## src/rtl/alu_result_writeback_if.sv

```systemverilog
// Handshake and bus signals between the ALU result writeback block, the ALU/control side
// and the 32-bit datapath bus.
interface alu_result_writeback_if;
    logic        start;
    logic [4:0]  opcode;
    logic [63:0] Z_in;
    logic        idle;
    logic        bus_valid;
    logic        bus_ready;
    logic [31:0] bus_out;
    logic [1:0]  dest_sel;

    // master: the ALU/control unit plus the bus consumer.
    modport master (
        output start, opcode, Z_in, bus_ready,
        input  idle, bus_valid, bus_out, dest_sel
    );

    // slave: the writeback block itself.
    modport slave (
        input  start, opcode, Z_in, bus_ready,
        output idle, bus_valid, bus_out, dest_sel
    );
endinterface

```

## src/rtl/alu_result_writeback.sv

```systemverilog
// Captures the 64-bit ALU result and streams it onto the 32-bit bus as LO/HI beats or
// one GPR beat, maintaining HI/LO. Optional macro WB_FLAGS_EN adds zero/neg flags.
module alu_result_writeback #(
    parameter logic [4:0]  MUL_OP         = 5'b10000,
    parameter logic [4:0]  DIV_OP         = 5'b01111,
    parameter int unsigned TIMEOUT_CYCLES = 0
) (
    input  logic                    clock,
    input  logic                    clear,
    alu_result_writeback_if.slave   wb,
    output logic [31:0]             HI_out,
    output logic [31:0]             LO_out,
    output logic                    done,
    output logic                    timeout_err
`ifdef WB_FLAGS_EN
    ,
    output logic                    zero_flag,
    output logic                    neg_flag
`endif
);
    localparam int CW = (TIMEOUT_CYCLES > 1) ? $clog2(TIMEOUT_CYCLES + 1) : 1;
    localparam logic [CW-1:0] STALL_LAST = CW'((TIMEOUT_CYCLES == 0) ? 0 : TIMEOUT_CYCLES - 1);

    typedef enum logic [2:0] {
        S_IDLE,
        S_SEND_LO,
        S_SEND_HI,
        S_SEND_GP,
        S_DONE
    } state_t;

    state_t        state_q;
    logic [31:0]   zhi_q;
    logic [31:0]   zlo_q;
    logic [31:0]   hi_q;
    logic [31:0]   lo_q;
    logic [31:0]   bus_out_q;
    logic [1:0]    dest_q;
    logic          bus_valid_q;
    logic          idle_q;
    logic          done_q;
    logic          timeout_q;
    logic [CW-1:0] stall_q;
    logic          wide_d;
`ifdef WB_FLAGS_EN
    logic          zero_q;
    logic          neg_q;
`endif

    assign wide_d = (wb.opcode == MUL_OP) || (wb.opcode == DIV_OP);

    always_ff @(posedge clock or posedge clear) begin
        if (clear) begin
            state_q     <= S_IDLE;
            zhi_q       <= '0;
            zlo_q       <= '0;
            hi_q        <= '0;
            lo_q        <= '0;
            bus_out_q   <= '0;
            dest_q      <= 2'b00;
            bus_valid_q <= 1'b0;
            idle_q      <= 1'b1;
            done_q      <= 1'b0;
            timeout_q   <= 1'b0;
            stall_q     <= '0;
`ifdef WB_FLAGS_EN
            zero_q      <= 1'b0;
            neg_q       <= 1'b0;
`endif
        end else begin
            done_q    <= 1'b0;
            timeout_q <= 1'b0;
            case (state_q)
                S_IDLE: begin
                    if (wb.start) begin
                        zhi_q       <= wb.Z_in[63:32];
                        zlo_q       <= wb.Z_in[31:0];
                        // The first beat is always the low word, so load it straight from Z_in.
                        bus_out_q   <= wb.Z_in[31:0];
                        bus_valid_q <= 1'b1;
                        idle_q      <= 1'b0;
                        stall_q     <= '0;
                        state_q     <= wide_d ? S_SEND_LO : S_SEND_GP;
                        dest_q      <= wide_d ? 2'b01 : 2'b11;
`ifdef WB_FLAGS_EN
                        zero_q      <= wide_d ? (wb.Z_in == 64'd0) : (wb.Z_in[31:0] == 32'd0);
                        neg_q       <= wide_d ? wb.Z_in[63] : wb.Z_in[31];
`endif
                    end
                end
                S_SEND_LO, S_SEND_HI, S_SEND_GP: begin
                    if (wb.bus_ready) begin
                        stall_q <= '0;
                        if (state_q == S_SEND_LO) begin
                            lo_q      <= zlo_q;
                            bus_out_q <= zhi_q;
                            dest_q    <= 2'b10;
                            state_q   <= S_SEND_HI;
                        end else begin
                            if (state_q == S_SEND_HI) begin
                                hi_q <= zhi_q;
                            end
                            bus_valid_q <= 1'b0;
                            dest_q      <= 2'b00;
                            done_q      <= 1'b1;
                            state_q     <= S_DONE;
                        end
                    end else if (TIMEOUT_CYCLES != 0) begin
                        // Abort drops the untransferred beats; HI/LO keep what already landed.
                        if (stall_q == STALL_LAST) begin
                            stall_q     <= '0;
                            bus_valid_q <= 1'b0;
                            dest_q      <= 2'b00;
                            timeout_q   <= 1'b1;
                            idle_q      <= 1'b1;
                            state_q     <= S_IDLE;
                        end else begin
                            stall_q <= stall_q + 1'b1;
                        end
                    end
                end
                S_DONE: begin
                    idle_q  <= 1'b1;
                    state_q <= S_IDLE;
                end
                default: begin
                    bus_valid_q <= 1'b0;
                    dest_q      <= 2'b00;
                    idle_q      <= 1'b1;
                    state_q     <= S_IDLE;
                end
            endcase
        end
    end

    assign wb.idle      = idle_q;
    assign wb.bus_valid = bus_valid_q;
    assign wb.bus_out   = bus_out_q;
    assign wb.dest_sel  = dest_q;
    assign HI_out       = hi_q;
    assign LO_out       = lo_q;
    assign done         = done_q;
    assign timeout_err  = timeout_q;
`ifdef WB_FLAGS_EN
    assign zero_flag    = zero_q;
    assign neg_flag     = neg_q;
`endif
endmodule

```

## src/flat_wrapper.sv

```systemverilog
// flat-port wrapper written by rule: the top's interface ports become plain ports
module alu_result_writeback_flat 
#(
    parameter logic [4:0]  MUL_OP         = 5'b10000,
    parameter logic [4:0]  DIV_OP         = 5'b01111,
    parameter int unsigned TIMEOUT_CYCLES = 0
)
  (clock, clear, HI_out, LO_out, done, timeout_err, wb_start, wb_opcode, wb_Z_in, wb_bus_ready, wb_idle, wb_bus_valid, wb_bus_out, wb_dest_sel);
  alu_result_writeback_if wb_i ();
  input  logic clock;
  input  logic clear;
  output logic [31:0] HI_out;
  output logic [31:0] LO_out;
  output logic done;
  output logic timeout_err;
  input wire logic [$bits(wb_i.start)-1:0] wb_start;
  input wire logic [$bits(wb_i.opcode)-1:0] wb_opcode;
  input wire logic [$bits(wb_i.Z_in)-1:0] wb_Z_in;
  input wire logic [$bits(wb_i.bus_ready)-1:0] wb_bus_ready;
  output wire logic [$bits(wb_i.idle)-1:0] wb_idle;
  output wire logic [$bits(wb_i.bus_valid)-1:0] wb_bus_valid;
  output wire logic [$bits(wb_i.bus_out)-1:0] wb_bus_out;
  output wire logic [$bits(wb_i.dest_sel)-1:0] wb_dest_sel;
  assign wb_i.start = wb_start;
  assign wb_i.opcode = wb_opcode;
  assign wb_i.Z_in = wb_Z_in;
  assign wb_i.bus_ready = wb_bus_ready;
  assign wb_idle = wb_i.idle;
  assign wb_bus_valid = wb_i.bus_valid;
  assign wb_bus_out = wb_i.bus_out;
  assign wb_dest_sel = wb_i.dest_sel;
  alu_result_writeback #(.MUL_OP(MUL_OP), .DIV_OP(DIV_OP), .TIMEOUT_CYCLES(TIMEOUT_CYCLES)) u_core (.clock(clock), .clear(clear), .wb(wb_i), .HI_out(HI_out), .LO_out(LO_out), .done(done), .timeout_err(timeout_err));
endmodule
```

## config.mk

```make
export PLATFORM = asap7
export DESIGN_NAME = alu_result_writeback_flat
export DESIGN_NICKNAME = d
export VERILOG_FILES = /design/src/rtl/alu_result_writeback_if.sv /design/src/rtl/alu_result_writeback.sv /design/src/flat_wrapper.sv
export SDC_FILE = /design/constraint.sdc
export NUM_CORES = 1
export LEC_CHECK = 0
export ABC_AREA = 1
export ABC_CLOCK_PERIOD_IN_PS = 515
export BUFFER_PORTS_ARGS = -buffer_cell BUFx2_ASAP7_75t_R
export CAP_MARGIN = 5
export CORE_MARGIN = 1.2
export CORE_UTILIZATION = 51
export CORNER = BC
export CTS_CLUSTER_SIZE = 16
export DETAILED_ROUTE_END_ITERATION = 7
export GPL_TIMING_DRIVEN = 0
export PLACE_DENSITY = 0.76
export SETUP_SLACK_MARGIN = 40.0
export SLEW_MARGIN = 20
export SYNTH_ARGS = -nofsm -noshare
export SYNTH_HDL_FRONTEND = slang
export SYNTH_SLANG_ARGS = --single-unit
```

## constraint.sdc

```tcl
# times in ps, capacitances in fF
create_clock -name clock -period 515 [get_ports clock]
set_input_delay 77.25 -clock clock [delete_from_list [all_inputs] [get_ports clock]]
set_output_delay 77.25 -clock clock [all_outputs]
set_load 0.5 [all_outputs]
```

==> flow_summary.toml, run 1 <==
[critical_path]
critical_path.startpoint_type = "flip-flop"
crit_arrival_ps = 268
crit_path_start = "u_core.state_q[0]"
required_time_reported_for_the_critical_path_endpoint_ps = 562
cp_cell_sequence = "NAND2x2 > NOR2x2 > NAND2x2 > NAND3x1 > BUFx3 > OAI21x1"
critical_path.slowest_cell = "DFFASRHQNx1"
critical_path.most_common_cell = "NAND2x2"
timing.setup.critical_path_class = "reg2reg"
maximum_single_stage_delay_on_the_critical_path_ps = 60
path_max_fanout = 10
critPathCaptureType = "flip-flop"
timing.rr.start = "u_core.state_q[0]"

[floorplanning]
top_level_ports = 175
dieArea_um2 = 306
placement_rows = 55
initial_utilization_pct = 52.2
die_h_um = 17.5
die_width_um = 17.5
core_area_um2 = 223

[clock_network]
post_cts_hold_fix_bufs = 0
htree_levels = 4
cts-root-to-sink-buffers = 2
clk-insertion-delay-late_ps = 62
cts_root_buffer_type = "BUFx4"
cts_resized = 0
cts.reportedPaths.clkPinSlew_ps = 14
buffers_inserted_during_post_cts_setup_optimization = 0
numClockSinks = 168
cts_buffers = 17
cts_tree = "built"

[global_routing]
grt_pass1_vias = 7769
grt-ovfl-total = 0
grt_start_max_net_pins = 59
grt_pass1_wl_um = 4040
grt_usage_pct = 10.5

[synthesis]
ys_ff_latch = 168
mean_cell_area_of_the_mapped_netlist_um2 = 0.138
synth_area_um2 = 116
yosysWarningCount = 1
post_synth_inst_count = 843
share_of_the_synthesized_area_in_compound_gates_ao_oa_aoi_oai_pct = 19.4
seq_total_area_yosys_pct = 54.8
simple_gate_portion_of_the_synthesized_area_pct = 14.5
yosys.cell_types.count = 19
synthAdderAreaFrac_pct = 0
combinational_family_with_the_most_area_after_synthesis = "compound AO/OA/AOI/OAI gates"
synth_xor_xnor_area_share_pct = 0

[timing]
setup_tns_ps = 0
slew_headroom_pct = 68.4
post-route-min-period_ps = 222
number_of_hold_violations_in_the_final_report = 0
finalHoldWorstSlack_ps = 29.4
timing.final.setup_violations = 0
max_freq_ghz = 4.51
grt_setup_unrepaired = "false"
finalCritPeriodShare_pct = 43.0
worstMarginPinSlew_ps = 101
maximum_clock_skew_at_final_layout_ps = 3.61
postLayoutSetupSlackWorst_ps = 293
max_slew_violation_count = 0

[detailed_routing]
vias_per_cell = 6.19
drtPass1Iterations = 4
routed-via-count = 8211
wirelength_um = 2570
antenna_violating_nets_left = 0
drt_iter0_drc = 139
avgRoutedWirePerCell_um = 1.94
drcViolationCount = 0

[pwr]
power.leakage_nw = 61.3
max-vdd-ir-drop_mv = 5.43
powerDensity_nw_per_um2 = 17700
finalPower_mw = 2.58

[final_layout]
mostFrequentLayoutCell = "BUFx2"
final_cell_count_no_fill = 1327
p_r_area_growth_vs_syn_pct = 25.2
finalInstanceArea_um2 = 146
drive_gt1_share_pct = 22.0
final_core_util_pct = 65.3
multi_input_area_um2 = 39.4
mostFrequentLayoutCells = "BUFx2 (206), INVx1 (203), DFFASRHQNx1 (168), TIEHIx1 (168), AO21x1 (162)"
area.sequential_um2 = 63.7
ant_diodes = 0
nets = 1277
filler_cell_count = 1296

[placement]
placed_cells_incl_taps = 1295
dp_hpwl_um = 1970
place_worst_setup_slack_ps = 297
io_buffers = 172
postPlaceCellArea_um2 = 140
final_weighted_congestion_of_routability_driven_global_placement = 0.562

[hold_path]
min-delay-path-class = "in2reg"
hold_start = "wb_bus_ready"

[run]
max-cap-violations = 0

[run_status]
outcome = "complete, no violations"
final timing paths:
check	end	slack [ps]	cells past startpoint
max in group asynchronous	u_core.HI_out[31]	399	4
worst min-delay path	u_core.done	29	2
worst min register to register	u_core.wb.bus_out[26]	45	3
worst max-delay path	u_core.wb.bus_out[27]	293	6
min in group asynchronous	u_core.zlo_q[6]	36	3
worst max register to register	u_core.wb.bus_out[27]	293	6
routing by layer:
layer | vias up | routed length, µm | track usage (%)
M4 | 124 | 267 | 3.26
M3 | 557 | 1280 | 21.6
M5 | 0 | 116 | 3.16
M1 | 3111 | - | -
M7 | - | 0 | 0
M2 | 4419 | 903 | 23.6
M6 | 0 | 0 | 0
worst max-delay path, delay by kind of cell (launching register included):
| kind | cells | cell delay [ps] |
|---|---|---|
| AO/OA/AOI/OAI | 1 | 15 |
| buffers and inverters | 1 | 30 |
| flip-flops | 1 | 60 |
| AND/OR/NAND/NOR | 4 | 90 |
Yosys cell counts:
cell type	n	share of area, %
AND2x2	2	0.15
AND3x1	36	2.7
NAND2x1	4	0.30
BUFx2	32	2.0
INVx1	204	7.7
BUFx6f	5	0.63
NOR2x2	1	0.13
NOR2x1	132	9.9
NAND3x1	4	0.55
AOI21x1	2	0.20
INVx2	1	0.050
TIEHIx1	1	0.038
NAND2x2	6	0.75
OAI21x1	69	6.9
BUFx3	12	0.90
DFFASRHQNx1	168	55
TIELOx1	1	0.038
OA21x2	1	0.088
AO21x1	162	12
kinds of logic after synthesis:
group           after synthesis
other cells                   2
buf+inv                     254
simple gates                185
compound gates              234
flops                       168
power breakdown:
part | switching [mW] | total [mW] | internal [mW]
Sequential | 0.109 | 0.913 | 0.805
Combinational | 0.694 | 1.22 | 0.529
Clock | 0.193 | 0.443 | 0.250
Total | 0.995 | 2.58 | 1.58
flip-flops by register name (all words and copies together), names as in the netlist:
signal               flops
u_core.wb.idle           1
u_core.LO_out           32
u_core.zlo_q            32
u_core.state_q           3
u_core.done              1
u_core.wb.bus_valid      1
u_core.wb.dest_sel       2
u_core.zhi_q            32
u_core.HI_out           32
u_core.wb.bus_out       32
area by class of cell:
cell class	instances	area share [%]
clock buffer	24	3.09
clock inverter	8	0.501
tap	110	2.20
sequential	168	43.7
tie	169	5.08
timing repair buffer	175	9.27
buffer	49	2.82
multi-input combinational	419	27.1
inverter	205	6.20
Power figures use the tool's default switching activity.
==> run 2, diff against run 1 <==
Settings changed: ABC_CLOCK_PERIOD_IN_PS 515 to 210, CORE_UTILIZATION 51 to 56, PLACE_DENSITY 0.76 to 0.8.
Clock period 515 ps to 210 ps, I/O delays scaled along.
==> run 2 against run 1 <==
Clock skew rose by 2.1 ps. Final area rose by 13%. Highest routed layer is now M6. Die area fell by 7.7%. First-iteration DRC count rose by 55%. Maximum frequency rose by 13%. Setup slack got worse by 280 ps. Global-route usage rose by 1.7 points. Sequential cell count did not move. Cell count rose by 10%. Count of clock-buffer cells in the layout fell by 5.
==> flow_summary.toml, run 2 (same netlist as run 1, synthesis figures left out) <==
[run_status]
outcome = "complete, no violations"

[detailed_routing]
wirelength_um = 2900
antenna_violating_nets_left = 0
vias_per_cell = 6.24
drt_iter0_drc = 215
drcViolationCount = 0
drtPass1Iterations = 4
avgRoutedWirePerCell_um = 1.99
routed-via-count = 9104

[floorplanning]
die_h_um = 16.8
core_area_um2 = 202
placement_rows = 52
top_level_ports = 175
initial_utilization_pct = 57.7
dieArea_um2 = 283
die_width_um = 16.8

[pwr]
max-vdd-ir-drop_mv = 12.8
finalPower_mw = 7.06
powerDensity_nw_per_um2 = 42800
power.leakage_nw = 79.9

[clock_network]
htree_levels = 4
cts.reportedPaths.clkPinSlew_ps = 18
clk-insertion-delay-late_ps = 64
cts-root-to-sink-buffers = 2
cts_root_buffer_type = "BUFx4"
cts_buffers = 17
numClockSinks = 168
cts_tree = "built"

[final_layout]
drive_gt1_share_pct = 34.1
filler_cell_count = 894
nets = 1416
p_r_area_growth_vs_syn_pct = 41.8
mostFrequentLayoutCell = "BUFx2"
ant_diodes = 0
finalInstanceArea_um2 = 165
mostFrequentLayoutCells = "BUFx2 (272), INVx1 (198), DFFASRHQNx1 (168), TIEHIx1 (168), AO21x1 (162)"

[run]
max-cap-violations = 0

[critical_path]
cp_cell_sequence = "BUFx3 > NAND2x2 > BUFx6f > BUFx6f > NAND3x2 > NAND2x2 > BUFx6f > BUFx12f > OAI21x1 > OAI21x1"
path_max_fanout = 7
critical_path.most_common_cell = "BUFx6f"
timing.setup.critical_path_class = "reg2reg"
critPathCaptureType = "flip-flop"
crit_arrival_ps = 244
reg2reg_setup_slack_ps = 14
critical_path.slowest_cell = "DFFASRHQNx1"
required_time_reported_for_the_critical_path_endpoint_ps = 258
critical_path.startpoint_type = "flip-flop"
maximum_single_stage_delay_on_the_critical_path_ps = 44

[global_routing]
grt_pass1_vias = 8490
grt-ovfl-total = 0
grt_pass1_wl_um = 4380
grt_start_max_net_pins = 67
grt_usage_pct = 12.3

[timing]
max_slew_violation_count = 0
worstMarginPinSlew_ps = 118
number_of_hold_violations_in_the_final_report = 0
max_freq_ghz = 5.10
timing.final.setup_violations = 0
slew_headroom_pct = 63.1
grt_setup_unrepaired = "true"
maximum_clock_skew_at_final_layout_ps = 5.68
post-route-min-period_ps = 196
finalCritPeriodShare_pct = 93.3
finalHoldWorstSlack_ps = 3.12

[placement]
final_weighted_congestion_of_routability_driven_global_placement = 0.562
postPlaceCellArea_um2 = 141
io_buffers = 172
dp_hpwl_um = 1920

[hold_path]
min-delay-path-class = "in2reg"
## run 2: cell count changes in the layout (fill, tap and decap cells not counted), moves of 4 or more
cell          before  now
NOR2x2             1   48
BUFx2            206  272
INVx2              1    5
BUFx3             12   33
NOR2x1           132   85
BUFx12f            0   15
INVx1            203  198
CKINVDCx5p33       0    4
BUFx6f             5   38
## run 2: timing repair
| action | 4_1_cts | 5_1_grt |
|---|---|---|
| hold buffers | 79 | 8 |
| pin swaps | 19 | 3 |
| setup buffers | 23 | 14 |
| setup endpoints to repair | 166 | 177 |
| resized for setup | 98 | 53 |
| hold endpoints to repair | 144 | 8 |
| cloned | 15 | 1 |
## run 2: area by class of cell
class	instances	area (µm²)	share of cell area (%)
Timing Repair Buffer	313	26.1	15.8
Clock inverter	13	2.11	1.28
Tie cell	169	7.39	4.48
Inverter	205	9.11	5.52
Clock buffer	19	3.78	2.29
Tap cell	104	3.03	1.84
Sequential cell	168	63.7	38.6
Multi-Input combinational cell	420	42.8	25.9
Buffer	49	7.01	4.25
## run 2: per-stage QoR
stage	setup WS (ps)	setup TNS [ps]	instances	utilization (%)
after CTS	20.0	0	1437	79.3
after global placement	-36.2	-36.2	1286	69.5
final	14.0	0	1460	81.8
after detailed placement	0.935	0	1288	69.8
after floorplan	20.5	0	1010	-
after global routing	9.39	0	1460	81.8
## run 2: power by group
part | total [mW] | leakage, nW | internal (mW) | switching, mW
clock network | 1.07 | 4.60 | 0.549 | 0.520
logic | 3.73 | 56.3 | 1.80 | 1.93
registers | 2.27 | 19.0 | 1.97 | 0.295
## run 2: worst paths after layout
| check | start | to | depth (start not counted) |
|---|---|---|---|
| min in group asynchronous | clear | u_core.LO_out[3] | 4 |
| setup reg to reg | u_core.state_q[1] | u_core.wb.bus_out[24] | 10 |
| hold / removal | wb_Z_in[51] | u_core.zhi_q[19] | 4 |
| setup / recovery | u_core.state_q[1] | u_core.wb.bus_out[24] | 10 |
| hold reg to reg | u_core.zlo_q[16] | u_core.LO_out[16] | 2 |
| max in group asynchronous | clear | u_core.wb.idle | 5 |
## run 2: critical path, delay by kind of cell (launching register included)
kind | cells | cell delay, ps
compound gates | 2 | 16
buf+inv | 5 | 79
flops | 1 | 44
simple gates | 3 | 35
## run 2: layer usage
metal | up-vias | GRT usage, % | wire [µm]
M7 | - | 0 | 0
M6 | 0 | 0 | 1
M5 | 2 | 3.33 | 121
M4 | 125 | 4.07 | 381
M3 | 744 | 25.4 | 1490
M2 | 4845 | 27.3 | 906
M1 | 3388 | - | -
==> run 3, diff against run 2 <==
Settings changed: GPL_TIMING_DRIVEN 0 to default.
==> run 3 against run 2 <==
Via count increased by 3.5%. Global-route usage decreased by 0.37 points. Critical path type unchanged. Largest power group unchanged. Clock power increased by 5%. Sequential cell count unchanged. Power increased by 2.8%. Register-to-register slack improved by 4 ps. Routed wire length increased by 6.6%. Final area increased by 0.46%. Maximum frequency increased by 2.3%. Die area unchanged. Critical path depth decreased by 1. Count of clock-buffer cells in the layout increased by 5.
==> flow_summary.toml, run 3 (same netlist as run 1, synthesis figures left out) <==
[critical_path]
path_max_fanout = 7
worstPathBufferInverterCount = 4
length_in_cells_of_the_worst_reg_to_reg_path = 9
maximum_single_stage_delay_on_the_critical_path_ps = 43
critPathCaptureType = "flip-flop"
worst_r2r_endpoint = "u_core.wb.bus_out[23]"
reg2reg_setup_slack_ps = 18
critical_path.startpoint_type = "flip-flop"
crit_arrival_ps = 239
required_time_reported_for_the_critical_path_endpoint_ps = 257
crit_family = "buffers and inverters"
timing.setup.critical_path_class = "reg2reg"
crit_path_start = "u_core.state_q[1]"
critical_path.slowest_cell = "DFFASRHQNx1"
cp_cell_sequence = "BUFx3 > NAND2x2 > BUFx6f > NAND2x2 > BUFx6f > BUFx12f > NOR2x2 > AO21x1 > OAI21x1"
timing.rr.start = "u_core.state_q[1]"

[clock_network]
numClockSinks = 168
clk-insertion-delay-late_ps = 63
htree_levels = 4
cts-root-to-sink-buffers = 2
cts_buffers = 17
cts_tree = "built"
cts.reportedPaths.clkPinSlew_ps = 13
cts_root_buffer_type = "BUFx4"

[hold_path]
worst_hold_path.endpoint = "u_core.zhi_q[4]"
worst_hold_path.num_cells = 4
hold_start = "wb_Z_in[36]"
min-delay-path-class = "in2reg"

[timing]
max_freq_ghz = 5.22
worstMarginPinSlew_ps = 73.6
number_of_hold_violations_in_the_final_report = 0
slew_headroom_pct = 77.0
maximum_clock_skew_at_final_layout_ps = 4.09
max_slew_violation_count = 0
timing.final.setup_violations = 0
finalCritPeriodShare_pct = 91.2
post-route-min-period_ps = 192
grt_setup_unrepaired = "true"
setup_tns_ps = 0

[placement]
final_weighted_congestion_of_routability_driven_global_placement = 0.567
io_buffers = 173
dp_hpwl_um = 1830

[global_routing]
grt-ovfl-total = 0
grt_start_max_net_pins = 60
grt_pass1_wl_um = 4260
grt_usage_pct = 11.9
grt_pass1_vias = 8267

[pwr]
comb_power_share_pct = 53.1
seq_power_share_pct = 31.5
max-vdd-ir-drop_mv = 13.4
power_switching_mw = 2.80
switching_share_pct = 38.6
power.leakage_nw = 82.4
internal_power_mw = 4.46
powerDensity_nw_per_um2 = 43800
pwr-share-clk_pct = 15.4

[final_layout]
nets = 1397
final_core_util_pct = 82.2
drive_gt1_share_pct = 34.9
ant_diodes = 0
p_r_area_growth_vs_syn_pct = 42.5
mostFrequentLayoutCell = "BUFx2"
mostFrequentLayoutCells = "BUFx2 (257), INVx1 (201), DFFASRHQNx1 (168), TIEHIx1 (168), AO21x1 (162)"

[detailed_routing]
avgRoutedWirePerCell_um = 2.14
drtPass1Iterations = 3
m4RoutedLength_um = 411
antenna_violating_nets_left = 0
vias_per_cell = 6.54
routed-via-count = 9426
drcViolationCount = 0
m3_wl_post_dr_um = 1580
wl_m2_um = 934
drt_iter0_drc = 201
wirelength_um = 3090

[run_status]
outcome = "complete, no violations"

[floorplanning]
die_h_um = 16.8
placement_rows = 52
initial_utilization_pct = 57.7
dieArea_um2 = 283
die_width_um = 16.8
top_level_ports = 175
core_area_um2 = 202

[run]
max-cap-violations = 0
[run 3: changes by cell type in the layout (fill, tap and decap cells not counted), sizes merged]
cell	delta
AND3	+1
BUF	-14
CKINVDC	-4
INV	-1
NAND2	-1
[run 3: area by class of cell]
class | count | area [µm²]
tap | 104 | 3.03
multi-input combinational | 420 | 44.3
tie | 169 | 7.39
clock buffer | 24 | 4.72
fill | 842 | 36.0
inverter | 205 | 9.04
sequential | 168 | 63.7
clock inverter | 8 | 0.671
timing repair buffer | 343 | 32.9
[run 3: power by group through the flow]
stage | Clock, mW | Sequential [mW] | Combinational, mW
6_report | 1.12 | 2.29 | 3.86
2_1_floorplan | 0 | 2.25 | 2.36
3_3_place_gp | 0 | 2.26 | 2.89
4_1_cts | 1.11 | 2.24 | 3.41
5_1_grt | 1.15 | 2.31 | 4.01
3_5_place_dp | 0 | 2.27 | 2.93
[run 3: repair_timing]
action | in CTS | in global routing
setup buffers | 18 | 13
pin swaps | 9 | 22
cloned | 22 | 11
setup endpoints to repair | 162 | 167
hold endpoints to repair | 110 | 7
hold buffers | 74 | 7
resized for setup | 91 | 102
[run 3: how the worst max path moves through the flow]
stage,end,slack [ps],cells past startpoint
2_1_floorplan,u_core.wb.bus_out[0],21,6
3_3_place_gp,u_core.wb.bus_out[22],14,7
3_5_place_dp,u_core.zlo_q[12],9,6
4_1_cts,u_core.LO_out[21],27,8
5_1_grt,u_core.wb.bus_out[23],15,9
6_report,u_core.wb.bus_out[23],18,9
[run 3: worst register-to-register path, delay by kind of cell, from the launching register on]
kind            cells  stage delay, ps
buf+inv             4              66
simple gates        3              39
compound gates      2              28
flops               1              43
[run 3: stage by stage]
stage	total power, mW	cell area, µm²	hold slack [ps]	instances	worst slack [ps]
global placement	5.15	139	44.1	1264	14.1
finish	7.26	166	2.37	1441	18.4
detailed placement	5.20	139	44.6	1264	9.21
global route	7.47	166	-0.409	1441	15.3
floorplan	4.60	125	31.4	1010	20.5
CTS	6.76	157	0.0610	1410	26.7
[run 3: layer usage]
layer / GRT usage, % / part of all wire [%] / up-vias
M1: - / - / 3352
M2: 27.6 / 30 / 5022
M3: 23.7 / 51 / 898
M6: 0 / 0 / 0
M5: 4.00 / 5.4 / 0
M4: 3.20 / 13 / 154
M7: 0 / 0 / -
